## src/rtl/input_debounce_sync.sv

```systemverilog
// -----------------------------------------------------------------------------
// input_debounce_sync
//   Conditions raw asynchronous switch/pin inputs for the CPU input port
//   register. Every bit goes through a SYNC_STAGES-deep synchroniser. A
//   debounce FSM then requires the whole synchronised word to hold for
//   DEBOUNCE_CYCLES samples before it commits. A commit loads DataOut and
//   pulses Write for one cycle.
//
// Ports
//   Clk      in   system clock, rising edge
//   Rst      in   asynchronous reset, active low
//   RawIn    in   [WIDTH_DATA_LENGTH] raw pins, asynchronous to Clk
//   DataOut  out  [WIDTH_DATA_LENGTH] last committed word (registered)
//   Write    out  one-cycle strobe, high on the cycle DataOut updates
// -----------------------------------------------------------------------------
module input_debounce_sync #(
    parameter int WIDTH_DATA_LENGTH = 8,
    parameter int SYNC_STAGES       = 2,
    parameter int DEBOUNCE_CYCLES   = 16
) (
    input  logic                         Clk,
    input  logic                         Rst,
    input  logic [WIDTH_DATA_LENGTH-1:0] RawIn,
    output logic [WIDTH_DATA_LENGTH-1:0] DataOut,
    output logic                         Write
);

    localparam int W  = WIDTH_DATA_LENGTH;
    localparam int CW = (DEBOUNCE_CYCLES > 1) ? $clog2(DEBOUNCE_CYCLES) : 1;
    localparam logic [CW-1:0] CNT_LAST = CW'(DEBOUNCE_CYCLES - 1);

    localparam logic [1:0] ST_IDLE   = 2'd0;
    localparam logic [1:0] ST_COUNT  = 2'd1;
    localparam logic [1:0] ST_COMMIT = 2'd2;

    // ---------------- synchroniser ----------------
    // Stage 0 is the metastability-exposed flop; only the last stage is used.
    logic [SYNC_STAGES-1:0][W-1:0] sync_q;
    logic [W-1:0]                  sync_out;

    always_ff @(posedge Clk or negedge Rst) begin
        if (!Rst) sync_q <= '0;
        else      sync_q <= {sync_q[SYNC_STAGES-2:0], RawIn};
    end

    assign sync_out = sync_q[SYNC_STAGES-1];

    // ---------------- debounce FSM ----------------
    logic [1:0]    state_q, state_d;
    logic [W-1:0]  cand_q, cand_d;
    logic [W-1:0]  comm_q, comm_d;
    logic [CW-1:0] cnt_q, cnt_d;
    logic          write_q, write_d;

    always_comb begin
        state_d = state_q;
        cand_d  = cand_q;
        comm_d  = comm_q;
        cnt_d   = cnt_q;
        write_d = 1'b0;
        case (state_q)
            ST_IDLE: begin
                if (sync_out != comm_q) begin
                    cand_d  = sync_out;
                    cnt_d   = '0;
                    state_d = ST_COUNT;
                end
            end
            ST_COUNT: begin
                if (sync_out == comm_q) begin
                    // input fell back to the committed word: treat as a glitch
                    state_d = ST_IDLE;
                end else if (sync_out != cand_q) begin
                    // any further change restarts the window with the newest
                    // value, so skewed multi-bit edges commit only once
                    cand_d = sync_out;
                    cnt_d  = '0;
                end else if (cnt_q == CNT_LAST) begin
                    comm_d  = cand_q;
                    write_d = 1'b1;
                    state_d = ST_COMMIT;
                end else begin
                    cnt_d = cnt_q + 1'b1;
                end
            end
            ST_COMMIT: begin
                // one blind cycle keeps Write from ever being high twice in a row
                state_d = ST_IDLE;
            end
            default: state_d = ST_IDLE;
        endcase
    end

    always_ff @(posedge Clk or negedge Rst) begin
        if (!Rst) begin
            state_q <= ST_IDLE;
            cand_q  <= '0;
            comm_q  <= '0;
            cnt_q   <= '0;
            write_q <= 1'b0;
        end else begin
            state_q <= state_d;
            cand_q  <= cand_d;
            comm_q  <= comm_d;
            cnt_q   <= cnt_d;
            write_q <= write_d;
        end
    end

    // The committed register is the output register.
    assign DataOut = comm_q;
    assign Write   = write_q;

endmodule
```

## config.mk

```make
export PLATFORM = ihp-sg13g2
export DESIGN_NAME = input_debounce_sync
export DESIGN_NICKNAME = d
export VERILOG_FILES = /design/src/rtl/input_debounce_sync.sv
export SDC_FILE = /design/constraint.sdc
export NUM_CORES = 1
export LEC_CHECK = 0
export BUFFER_PORTS_ARGS = -buffer_cell sg13g2_buf_2
export CORE_UTILIZATION = 30
export CTS_CLUSTER_SIZE = 4
export DETAILED_ROUTE_END_ITERATION = 10
export GPL_TIMING_DRIVEN = 0
export SLEW_MARGIN = 20
export SYNTH_ARGS = -nofsm -noshare
export SYNTH_HDL_FRONTEND = slang
export SYNTH_SLANG_ARGS = --single-unit
```

## constraint.sdc

```tcl
create_clock -name Clk -period 1 [get_ports Clk]
set_input_delay 0.05 -clock Clk [delete_from_list [all_inputs] [get_ports Clk]]
set_output_delay 0.05 -clock Clk [all_outputs]
set_load 0.01 [all_outputs]
```

* Word-level counts from Yosys, hierarchy flattened
Cells that the tools add are included.
Storage, ports and cells: logic and storage cells 45, flip-flop bits (word level) 39, input bits 10
Operators by class: add/sub/neg operators 1, bitwise gates (word level) 2, reductions and logical operators 6, equal/unequal tests 11, muxes and demuxes 18
Operator list (number):
- $mux W8 | 3
- $mux W4 | 4
- $ne A8 B8 Y1 | 2
- $pmux W8 S2 | 1
- $reduce_and A4 Y1 | 3
- $ne A3 B3 Y1 const B | 3
- $eq A8 B8 Y1 | 1
- $mux W2 | 4
- $pmux W4 S2 | 1
- $ne A2 B2 Y1 const B | 3
- $add A4 B1 Y4 const B | 1
- $eq A4 B4 Y1 const B | 1
- $mux W1 | 4
- $pmux W2 S2 | 1
- $reduce_and A3 Y1 | 1
- $eq A2 B1 Y1 const B | 1
- $logic_not A2 Y1 | 1
- $not A1 Y1 | 2
- $reduce_bool A2 Y1 | 1

* Logic depth before layout (Yosys ltp)
Gate-level depths: netlist (run 1).
word-level depth 5, mapped depth 6

* Least setup slack after synthesis (run 1)
Ideal clock, no wire load.
path type reg2reg, start point register comm_q[6] (netlist: DataOut[6]), end point register comm_q[0] (netlist: DataOut[0]), setup slack -107 ps, cell stages (with the launch flop) 7, setup time 122 ps, data arrival time 985 ps, path buffers 1, required time 878 ps, period minus slack after synthesis 1107 ps, path through dfrbpq_1 > xor2_1 > nor4_1 > a21oi_2 > nand3_1 > buf_4 > mux2_1
On the way: longest elaborated chain between the ends 3
RTL lines:
- from (decl) | RTL line 51 | logic [W-1:0] comm_q, comm_d;
- from (signal assigned) | RTL line 104 | comm_q <= comm_d;
- $eq A8 B8 Y1 | RTL line 70 | if (sync_out == comm_q) begin
- $not A1 Y1 (no line)
- $reduce_and A4 Y1 (no line)
No other way between the ends. A chain may end at the register's enable or synchronous reset.

* Worst setup path in the final report (run 1)
start point register cand_q[5], end point register comm_q[7] (netlist: DataOut[7])
On the way: longest elaborated chain between the ends 3
RTL lines:
- from (decl) | RTL line 50 | logic [W-1:0] cand_q, cand_d;
- from (signal assigned) | RTL line 103 | cand_q <= cand_d;
- $ne A8 B8 Y1 | RTL line 73 | end else if (sync_out != cand_q) begin
- $not A1 Y1 (no line)
- $reduce_and A4 Y1 (no line)
No other way between the ends.

==> results of run 1 <==
[registers in the layout, indices dropped and copies added, names as in the netlist]
register / count
Write: 1
DataOut: 8
cand_q: 8
sync_out: 8
state_q: 2
cnt_q: 4
sync_q: 8
[per-layer routing]
layer	global-route usage [%]	part of all wire, %
Metal4	0	2.2
Metal2	10.4	60
Metal5	0	0.049
Metal3	4.75	37
[power by group]
part | switching, mW | total, mW | internal, mW
registers | 0.0205 | 2.15 | 2.13
clock network | 0.334 | 0.689 | 0.355
logic | 0.0483 | 0.108 | 0.0599
total | 0.402 | 2.94 | 2.54
[cell usage after synthesis, drive strengths merged]
master	count	share of area, %
dfrbpq	39	69
mux2	16	10
xnor2	8	4.2
xor2	8	4.2
nand3	6	2.0
nor2	4	1.2
a21oi	3	1.2
inv	3	0.59
nor4	3	1.6
o21ai	3	0.98
and2	2	0.65
buf	2	1.4
nand2	2	0.52
a21o	1	0.46
a22oi	1	0.39
nand4	1	0.39
nor2b	1	0.33
nor3	1	0.59
or2	1	0.33
[layout make-up]
class                   count  area, sq um  share of cell area (%)
flip-flops and latches     39         1940                    56.6
multi-input cells          61          851                    24.8
repair buffers             44          448                    13.1
clock buffers              11          145                    4.23
plain buffers               1         23.6                   0.688
inverters                   3         16.3                   0.476
clock inverters             1         5.44                   0.159
[how the worst max path moves through the flow]
stage / to / startpoint / slack (ns) / cells after the start
after floorplan: DataOut[0] / sync_out[5] / -0.07 / 6
final: DataOut[7] / cand_q[5] / -0.20 / 6
after global routing: DataOut[7] / cand_q[5] / -0.24 / 6
after CTS: DataOut[7] / sync_out[6] / -0.15 / 6
after global placement: DataOut[2] / sync_out[6] / -0.20 / 6
after detailed placement: DataOut[7] / sync_out[6] / -0.25 / 6
[per-stage QoR]
step | setup WS [ns] | util (%) | TNS, ns
CTS | -0.151 | 37.6 | -2.56
floorplan | -0.0741 | - | -0.724
finish | -0.198 | 38.0 | -3.03
global route | -0.243 | 38.0 | -4.16
detailed placement | -0.254 | 33.3 | -3.38
global placement | -0.205 | 32.9 | -2.78
[timing repair]
action,in CTS,in global routing
hold buffers,8,0
hold endpoints to repair,8,0
setup buffers,13,3
setup endpoints to repair,22,23
pin swaps,11,10
resized for setup,9,12
[kinds of logic (layout without fill, tap and decap cells)]
| kind of cell | Yosys count | in the layout | synth area share [%] |
|---|---|---|---|
| AOI/OAI and AO/OA | 8 | 8 | 3.00 |
| xor gates and xnor gates | 16 | 16 | 8.36 |
| buffers and inverters | 5 | 60 | 1.96 |
| DFF | 39 | 39 | 68.7 |
| muxes | 16 | 16 | 10.4 |
| and+or+nand+nor | 21 | 21 | 7.51 |
==> impl_summary.md, run 1 <==
Clock tree
After clock tree synthesis, the clock-pin slew on the worst setup and hold paths is 0.04 ns. The clock tree root driver cell is sg13g2_buf_4. TritonCTS built the clock tree.

Counting the buffers created by CTS gives 9. The number of clock sinks is 39. The worst-skew pair later-pin latency is 0.23 ns. The maximum level of the CTS H-tree is 3. The number of buffers on the longest clock path is 2.

Setup path
Together, buffers and inverters on the worst path number 1. The peak fanout along the critical path is 8. STA classifies the critical path startpoint as a flop. The type of the worst setup path is reg2reg.

The worst-path cell with the longest stage delay is sg13g2_dfrbpq_2. The worst register-to-register path ends at DataOut[7]. STA classifies the critical path endpoint as a flop. The stage delay of the slowest cell on the critical path is 0.20 ns. The worst path arrival time is 1.30 ns. The worst-case register-to-register setup slack is -0.20 ns. The kind of cell with the highest combined delay along the critical path is simple AND/OR/NAND/NOR gates. The critical path required time is about 1.1 ns. The startpoint identified for the worst register-to-register timing path is cand_q[5].

Traced cell by cell, the critical path runs through xnor2_1 > nand4_1 > nor3_2 > nand3_1 > buf_8 > mux2_1. The number of cells traversed by the worst register-to-register path is 6.

Final layout
In the layout the commonest cells are 23 x sg13g2_dfrbpq_1, 22 x sg13g2_buf_2, 16 x sg13g2_dfrbpq_2, 16 x sg13g2_mux2_1, 15 x sg13g2_buf_1. The fraction of final layout cells with drive strength greater than 1 is 36.9%. The post-layout net count is 169. The number of standard cells in the layout, taps in and fillers out is 160.

The area growth from synthesis to layout is 23.4%. The leading cell type in the layout, fill and taps excluded is sg13g2_dfrbpq_1. The total inserted antenna cells is 0. Summing all non-filler instances in the final layout gives an area of 3430 sq um. The fill cell total of the finished layout is 557.

Global routing
The overflow left after global routing is 0. The wire length of the first global-routing pass is 6.60 mm. The overall track demand over capacity in global routing is 3.61%.

The number of antenna violations at the first check in global routing is 0. The number of global-route vias before repair came to 1024. Entering global routing, the biggest net connects 9 pins.

Timing
The max-fanout violation count came to 0. Setup violations remaining at the end of the flow were counted as 22. The count of final max-slew check failures was 0. Setup repair after global routing could not meet its margin everywhere. The achievable clock frequency is 0.835 GHz. For the pin with the worst max-slew slack, the measured transition is 0.220 ns. Across all setup checks in the final design, the least slack found is -0.198 ns.

The setup skew after layout is 0.00549 ns. Hold timing on the final database bottoms out at a slack of ~0.18 ns. Headroom to the max-slew limit came out at 91.2%.

The total count of hold-check failures in the final report is 0. After layout, the worst path uses 120% of the clock period. Subtracting the final worst setup slack from the clock period gives 1.20 ns.

Detailed routing
The routed design uses between 1.5 and 2 mm of Metal3 wire. After detailed routing, the Metal4 layer carries 89 um of wire. The number of violations reported at the end of detailed-routing iteration 0 is 35. The detailed router put a total of 2.47 mm of wire on Metal2. In the routed design, unresolved DRC markers number 0.

The routed design has 4.09 mm of wire. The number of vias per cell is a little under 6. Dividing the detail-routed wire length by the instance count gives ~26 um.

Detailed routing inserted a total of approximately 930 vias. The number of iterations in the first detailed-routing pass is 4. In this run the remaining antenna-violating nets after routing total 0.

Yosys
The number of nets in the synthesized netlist is 115. The count of cell types in the netlist is 23. The mapped netlist covers 2780 sq um.

A synthesized cell averages 26.5 sq um. The number of register bits inferred by synthesis is 39. Of the synthesized area, sequential elements account for 68.7%. After technology mapping, the gate count stands at 105. The total number of yosys warnings is 1.

Placed design
The congestion estimate from routability-driven global placement came to 0.469. The total placed cells including tap cells is 129. The HPWL after detailed placement is 2.94 mm.

During placement, the flow inserted port buffers numbering 18. The post-placement cell area is 3010 sq um.

Outcome
The checks that failed: setup timing. The run finished, with violations left.

Floorplan
In this run the count of I/O pins placed on the die edge is 19. The area enclosed by the die boundary is about 17000 sq um. Once the floorplan was initialized, standard cells occupied 30.8% of the core. After floorplanning, the core was divided into 25 placement rows.

The area inside the core boundary is 9030 sq um. The die boundary height is 131 um. The design received a total of 0 well taps at floorplan. The floorplan step set the die width to ~130 um.

Flow run
The number of max-capacitance violations reported is 0.

Power
In this run the power density over the cells is 859 nW/um^2. The analysis attributes to cell leakage a power of 370 nW. The total power of the final layout is 2.94 mW. The peak supply drop is 4040 uV.

Hold path
The type of the tightest min-delay check is in2async.
Power figures use the tool's default switching activity.
==> inputs of run 2 (changes only) <==
--- a/config.mk
+++ b/config.mk
@@ -6,10 +6,11 @@
 export NUM_CORES = 1
 export LEC_CHECK = 0
 export BUFFER_PORTS_ARGS = -buffer_cell sg13g2_buf_2
-export CORE_UTILIZATION = 30
+export CORE_UTILIZATION = 43
 export CTS_CLUSTER_SIZE = 4
 export DETAILED_ROUTE_END_ITERATION = 10
 export GPL_TIMING_DRIVEN = 0
+export PLACE_DENSITY = 0.67
 export SLEW_MARGIN = 20
 export SYNTH_ARGS = -nofsm -noshare
 export SYNTH_HDL_FRONTEND = slang
==> impl_summary.md, run 2 (synthesis gave the netlist of run 1 again) <==
Outcome
The flow ran to the end, but the final reports show violations. The final reports fail on setup timing.

Clock tree
Counting along the longest clock path gives a buffer depth of 2. The worst-skew pair later-pin latency is 0.22 ns. The clock tree root driver cell is sg13g2_buf_4. The tree built by TritonCTS fans out to 39 sinks. The H-tree was split into 3 levels. After clock tree synthesis, the clock-pin slew on the worst setup and hold paths is 0.04 ns. The clock tree from TritonCTS is built.

The total clock buffers created by CTS is 9.

Timing
Between clock sinks in the finished design, the worst skew comes to 0.00660 ns. Counting I/O delays and the setup requirement, the final critical path takes 1.20 ns. The count of final max-slew check failures was 0. The max-fanout violation count is 0. The final critical path takes up 120% of the cycle.

The setup total negative slack is -3.28 ns. The minimum setup slack in the final design is -0.200 ns. The total count of hold-check failures in the final report is 0. Setup repair after global routing could not meet its margin everywhere. The worst relative slew slack is 91.2%.

The achievable clock frequency is 0.833 GHz. For the pin with the worst max-slew slack, the measured transition is 0.220 ns. The number of failing setup endpoints in the final timing report is 23.

Placed design
The routability congestion estimate from global placement is around 0.47. Counting tap cells, the placed design contains a total of 129 instances. The number of buffers added on ports is 18. Timing analysis after detailed placement gives a worst setup slack of -0.233 ns. After legalization and detailed placement, the total HPWL measured between 2 and 3 mm.

Global routing
The number of antenna violations at the first check in global routing is 0. The number of global-route vias before repair is roughly 1000. The overall track demand over capacity in global routing is 4.70%. The wire length of the first global-routing pass is about 6.6 mm.

The largest net degree at the start of global routing is 9. Summed over all layers, the global routing overflow is 0.

Detailed routing
In this run, the number of DRC markers left after iteration 0 of detailed routing was 21. In the detailed route, the total length drawn on Metal4 is 55 um. The Metal2 routed wirelength after detailed routing is between 2 and 2.5 mm. The post-detailed-route count of antenna-violating nets is 0. The final layout contains routed wiring with a total length of around 4 mm. The via total after detailed routing is between 900 and 1000. After detailed routing, the number of remaining DRC violations is 0.

The number of iterations in the first detailed-routing pass is 4. The Metal3 wirelength from detailed routing is 1.78 mm. In the routed layout, each cell is associated on average with a via count of 5.76. The per-cell routed wire length is approximately 25 um.

Final layout
The number of antenna diodes in the final layout is 0. The final core utilization is 57.7%. In the final layout, the share of cells above drive strength 1 is between 30% and 40%. The leading cell type in the layout, fill and taps excluded is sg13g2_dfrbpq_1. The number of standard cells in the layout, taps in and fillers out is approximately 160.

The area growth from synthesis to layout is 25.0%. The area of all sequential standard cells is 1940 sq um. The post-layout net count is 172. The layout has 300 filler cells.

The total area of multi-input combinational cells is 851 sq um. Leaving out fill and tap cells, the most frequent cells in the layout are 21 x sg13g2_dfrbpq_1, 19 x sg13g2_buf_1, 19 x sg13g2_buf_2, 18 x sg13g2_dfrbpq_2, 16 x sg13g2_mux2_1.

Setup path
The peak fanout along the critical path is 8. The worst setup path is captured at a flop. For the worst setup path, the data arrival time is between 1 and 1.5 ns.

The critical path required time is 1.10 ns. The startpoint class of the critical path is a flop. The type of the worst setup path is reg2reg.

Power
For this design the static power due to leakage is roughly 190 nW. VDD sags by at most about 4700 uV. Total power for the finished layout comes to 2.96 mW. Power spread over the standard cell area amounts to 851 nW/um^2.

Floorplan
The die covers 13300 sq um. From left edge to right edge, the die measures 115 um. The number of ports placed on the die boundary is 19. The row count is 20.

The design received a total of 0 well taps at floorplan. The starting density of the core is 46.1%. The die is 115 um tall.

The core region is 6020 sq um.

Flow run
The number of max-capacitance violations reported is 0.

Hold path
The path class of the tightest hold or removal check is reg2reg.
[run 2: cell types whose count changed in the layout (fill, tap and decap cells not counted), sizes merged]
cell / delta
dlygate4sd3: +1
buf: +2
[run 2: final cells by class]
cell class              count  share of cell area, %
repair buffers             47                   14.1
inverters                   3                  0.470
clock buffers              11                   4.18
multi-input cells          61                   24.5
plain buffers               1                  0.679
clock inverters             1                  0.157
flip-flops and latches     39                   55.9
[run 2: stage by stage]
stage	instance area, sq um	hold slack [ns]
6_report	3470	0.195
5_1_grt	3470	0.199
4_1_cts	3410	0.0102
3_5_place_dp	3010	0.141
3_3_place_gp	2970	0.141
2_1_floorplan	2800	0.0822
[run 2: path summary, 6_finish.rpt]
path | startpoint | to | slack (ns) | depth (start not counted)
worst max-delay path | sync_out[5] | DataOut[5] | -0.20 | 6
worst min-delay path | sync_q[0] | sync_out[0] | 0.20 | 0
worst max register to register | sync_out[5] | DataOut[5] | -0.20 | 6
worst min register to register | sync_q[0] | sync_out[0] | 0.20 | 0
max in group asynchronous | Rst | DataOut[5] | 0.12 | 4
min in group asynchronous | Rst | sync_q[1] | 0.37 | 2
[run 2: critical path: stages, from the launching register on]
cell,delay [ns]
sg13g2_dfrbpq_2,0.20
sg13g2_xnor2_1,0.09
sg13g2_nand4_1,0.21
sg13g2_nor3_2,0.17
sg13g2_nand3_1,0.15
sg13g2_buf_8,0.13
sg13g2_mux2_1,0.13
[run 2: per-layer routing]
layer / part of all wire [%] / track usage (%)
Metal5: 0 / 0
Metal4: 1.4 / 0
Metal3: 44 / 7.60
Metal2: 54 / 11.7
[run 2: what timing repair did]
action / CTS / global route
endpoints found under the hold margin: 8 / 1
setup buffers: 11 / 8
gates resized for setup: 12 / 9
hold buffers: 8 / 1
pin swaps: 16 / 10
endpoints found under the setup margin: 22 / 23
[run 2: where the power goes]
| part | internal, mW | total, mW | switching (mW) |
|---|---|---|---|
| Sequential | 2.13 | 2.15 | 0.0202 |
| Combinational | 0.0625 | 0.112 | 0.0492 |
| Clock | 0.355 | 0.697 | 0.342 |
==> inputs of run 3 (changes only) <==
--- a/config.mk
+++ b/config.mk
@@ -11,6 +11,7 @@
 export DETAILED_ROUTE_END_ITERATION = 10
 export GPL_TIMING_DRIVEN = 0
 export PLACE_DENSITY = 0.67
+export RECOVER_POWER = 100
 export SLEW_MARGIN = 20
 export SYNTH_ARGS = -nofsm -noshare
 export SYNTH_HDL_FRONTEND = slang
==> impl_summary.md, run 3 (synthesis gave the netlist of run 1 again) <==
Setup path
The critical path required time is 1.11 ns. Walking the worst path, the cells encountered are xnor2_1 > nand4_1 > nor3_2 > nand3_1 > buf_8 > mux2_1. The peak fanout along the critical path is 8.

The worst-path cell with the longest stage delay is sg13g2_nand4_1. The sort of element at the end of the critical path is a flop. The worst setup path is of the reg2reg kind. The largest single stage delay on the critical path is 0.21 ns. The startpoint class of the critical path is a flop. The worst path arrival time is 1.31 ns. The worst-case register-to-register setup slack is -0.20 ns.

Final layout
The library cell used most frequently in the layout, excluding fill and tap cells, is sg13g2_buf_1. The filler cells instantiated in the layout total approximately 300. The total area of multi-input combinational cells is ~850 sq um. After the last flow step, the layout net total stands at between 150 and 200.

The fraction of final layout cells with drive strength greater than 1 is 30.7%. With fillers left out, the area of the finished cells amounts to 3460 sq um. The sequential cells in the finished layout cover a total of 1940 sq um. The area growth from synthesis to layout is 24.4%. The count of cells in the finished layout, fillers not included, comes to 163. The top cell types in the final layout, fill and taps aside, are 25 x sg13g2_buf_1, 24 x sg13g2_dfrbpq_1, 16 x sg13g2_mux2_1, 15 x sg13g2_dfrbpq_2, 13 x sg13g2_buf_2. The repair_antennas step left the layout with diodes totalling 0.

Global routing
The wire length of the first global-routing pass is between 6 and 7 mm. The number of antenna violations at the first check in global routing is 0. The largest net degree at the start of global routing is 9. Global routing consumed, over all layers together, around 4.7% of the routing resources. Global routing finished with a remaining overflow of 0. The number of global-route vias before repair came to 1030.

Placed design
Summing all placed instances gives a cell area of 3010 sq um. The number of buffers added on ports is 18. Routability-driven placement finished with a final weighted congestion of 0.467. The detailed placer's ending HPWL is 2.74 mm. The total placed cells including tap cells is ~130.

Power
After layout, the design draws a total of between 2 and 3 mW. The power density over cell area is roughly 850 nW/um^2. The leakage dissipation is 185 nW.

IR analysis of the VDD net gives a maximum drop of 4680 uV.

Clock tree
The number of clock sinks is 39. The worst-skew pair later-pin latency is 0.23 ns. TritonCTS built the clock tree. The total clock buffers created by CTS is 9. The clock tree root driver cell is sg13g2_buf_4. No sink is reached through more buffers than the 2 on the longest clock path. The H-tree generated during clock tree synthesis spans 3 levels.

After clock tree synthesis, the clock-pin slew on the worst setup and hold paths is 0.04 ns.

Detailed routing
The post-detailed-route count of antenna-violating nets is 0. Across all layers, the routed design uses 947 vias. The number of iterations in the first detailed-routing pass is 4. The number of violations reported at the end of detailed-routing iteration 0 is 22.

The aggregate routed wire length is around 4 mm. Dividing the detail-routed wire length by the instance count gives roughly 25 um. The count of unresolved DRC violations after routing is 0.

The number of vias per cell is 5.81.

Timing
For this run, the top clock speed supported by timing is 0.833 GHz. The final critical path takes up 120% of the cycle. The setup skew after layout is 0.00646 ns. The max-fanout violation count is 0. At the pin with the least slew margin, the transition time is 0.221 ns.

The hold slack is 0.195 ns. The number of failing setup endpoints in the final timing report is 23. The count of final max-slew check failures is 0. Setup repair after global routing could not meet its margin everywhere. The total count of hold-check failures in the final report is 0. The minimum setup slack in the final design is -0.200 ns. The time the worst path needs with I/O delays and setup is 1.20 ns. Headroom to the max-slew limit came out at between 90% and 100%.

Floorplan
Once the floorplan was initialized, standard cells occupied 46.1% of the core. The floorplan step set the die height to between 100 and 150 um. For this design the top-level I/O count stands at 19. The floorplan has 20 rows.

The design received a total of 0 well taps at floorplan. The area inside the core boundary is 6020 sq um. The die covers 13300 sq um.

From left edge to right edge, the die measures about 120 um.

Flow run
The tool flagged a number of max-cap violations equal to 0.

Outcome
The run finished, with violations left. The final reports fail on setup timing.

Hold path
The tightest min-delay check is of the reg2reg type.
[run 3: cell count changes in the layout (fill, tap and decap cells not counted)]
cell / change
sg13g2_buf_1: +6
sg13g2_dfrbpq_2: -3
sg13g2_dfrbpq_1: +3
sg13g2_buf_2: -6
[run 3: path summary, 6_finish.rpt]
kind,startpoint,to,cells past startpoint
worst max-delay path,sync_out[5],DataOut[5],6
worst min-delay path,sync_q[0],sync_out[0],0
worst max register to register,sync_out[5],DataOut[5],6
worst min register to register,sync_q[0],sync_out[0],0
max in group asynchronous,Rst,DataOut[3],4
min in group asynchronous,Rst,sync_q[1],2
[run 3: per-stage QoR]
stage	setup slack (ns)	util [%]	setup TNS, ns
global placement	-0.209	49.2	-2.55
finish	-0.200	57.4	-3.28
detailed placement	-0.233	50.0	-2.86
floorplan	-0.0741	-	-0.724
global route	-0.270	57.4	-4.63
CTS	-0.132	56.7	-2.04
[run 3: worst max-delay path, delay by kind of cell (launching register included)]
kind | cells | cell delay (ns)
simple gates | 3 | 0.53
flops | 1 | 0.20
buf+inv | 1 | 0.13
mux | 1 | 0.13
xor+xnor | 1 | 0.09
[run 3: cell type report]
type	instances	area share (%)
clock buffers	11	4.20
inverters	3	0.472
repair buffers	47	13.9
clock inverters	1	0.157
multi-input cells	61	24.6
flip-flops and latches	39	56.0
plain buffers	1	0.682
[run 3: metal layers]
metal	global-route usage [%]	wire, um	vias up	share of wire, %
Metal5	0	0	-	0
Metal4	0	39	0	0.97
Metal2	11.7	2210	428	55
Metal3	7.60	1780	8	44
Metal1	-	-	511	-
[run 3: where the power goes]
| group | switching, mW | total [mW] | internal [mW] |
|---|---|---|---|
| registers | 0.0202 | 2.15 | 2.13 |
| logic | 0.0491 | 0.111 | 0.0621 |
| clock network | 0.343 | 0.698 | 0.355 |
| total | 0.412 | 2.96 | 2.54 |
[run 3: repair_timing]
action,CTS,global route
setup buffers,11,8
hold endpoints to repair,8,1
pin swaps,16,10
hold buffers,8,1
resized for setup,12,9
setup endpoints to repair,22,23
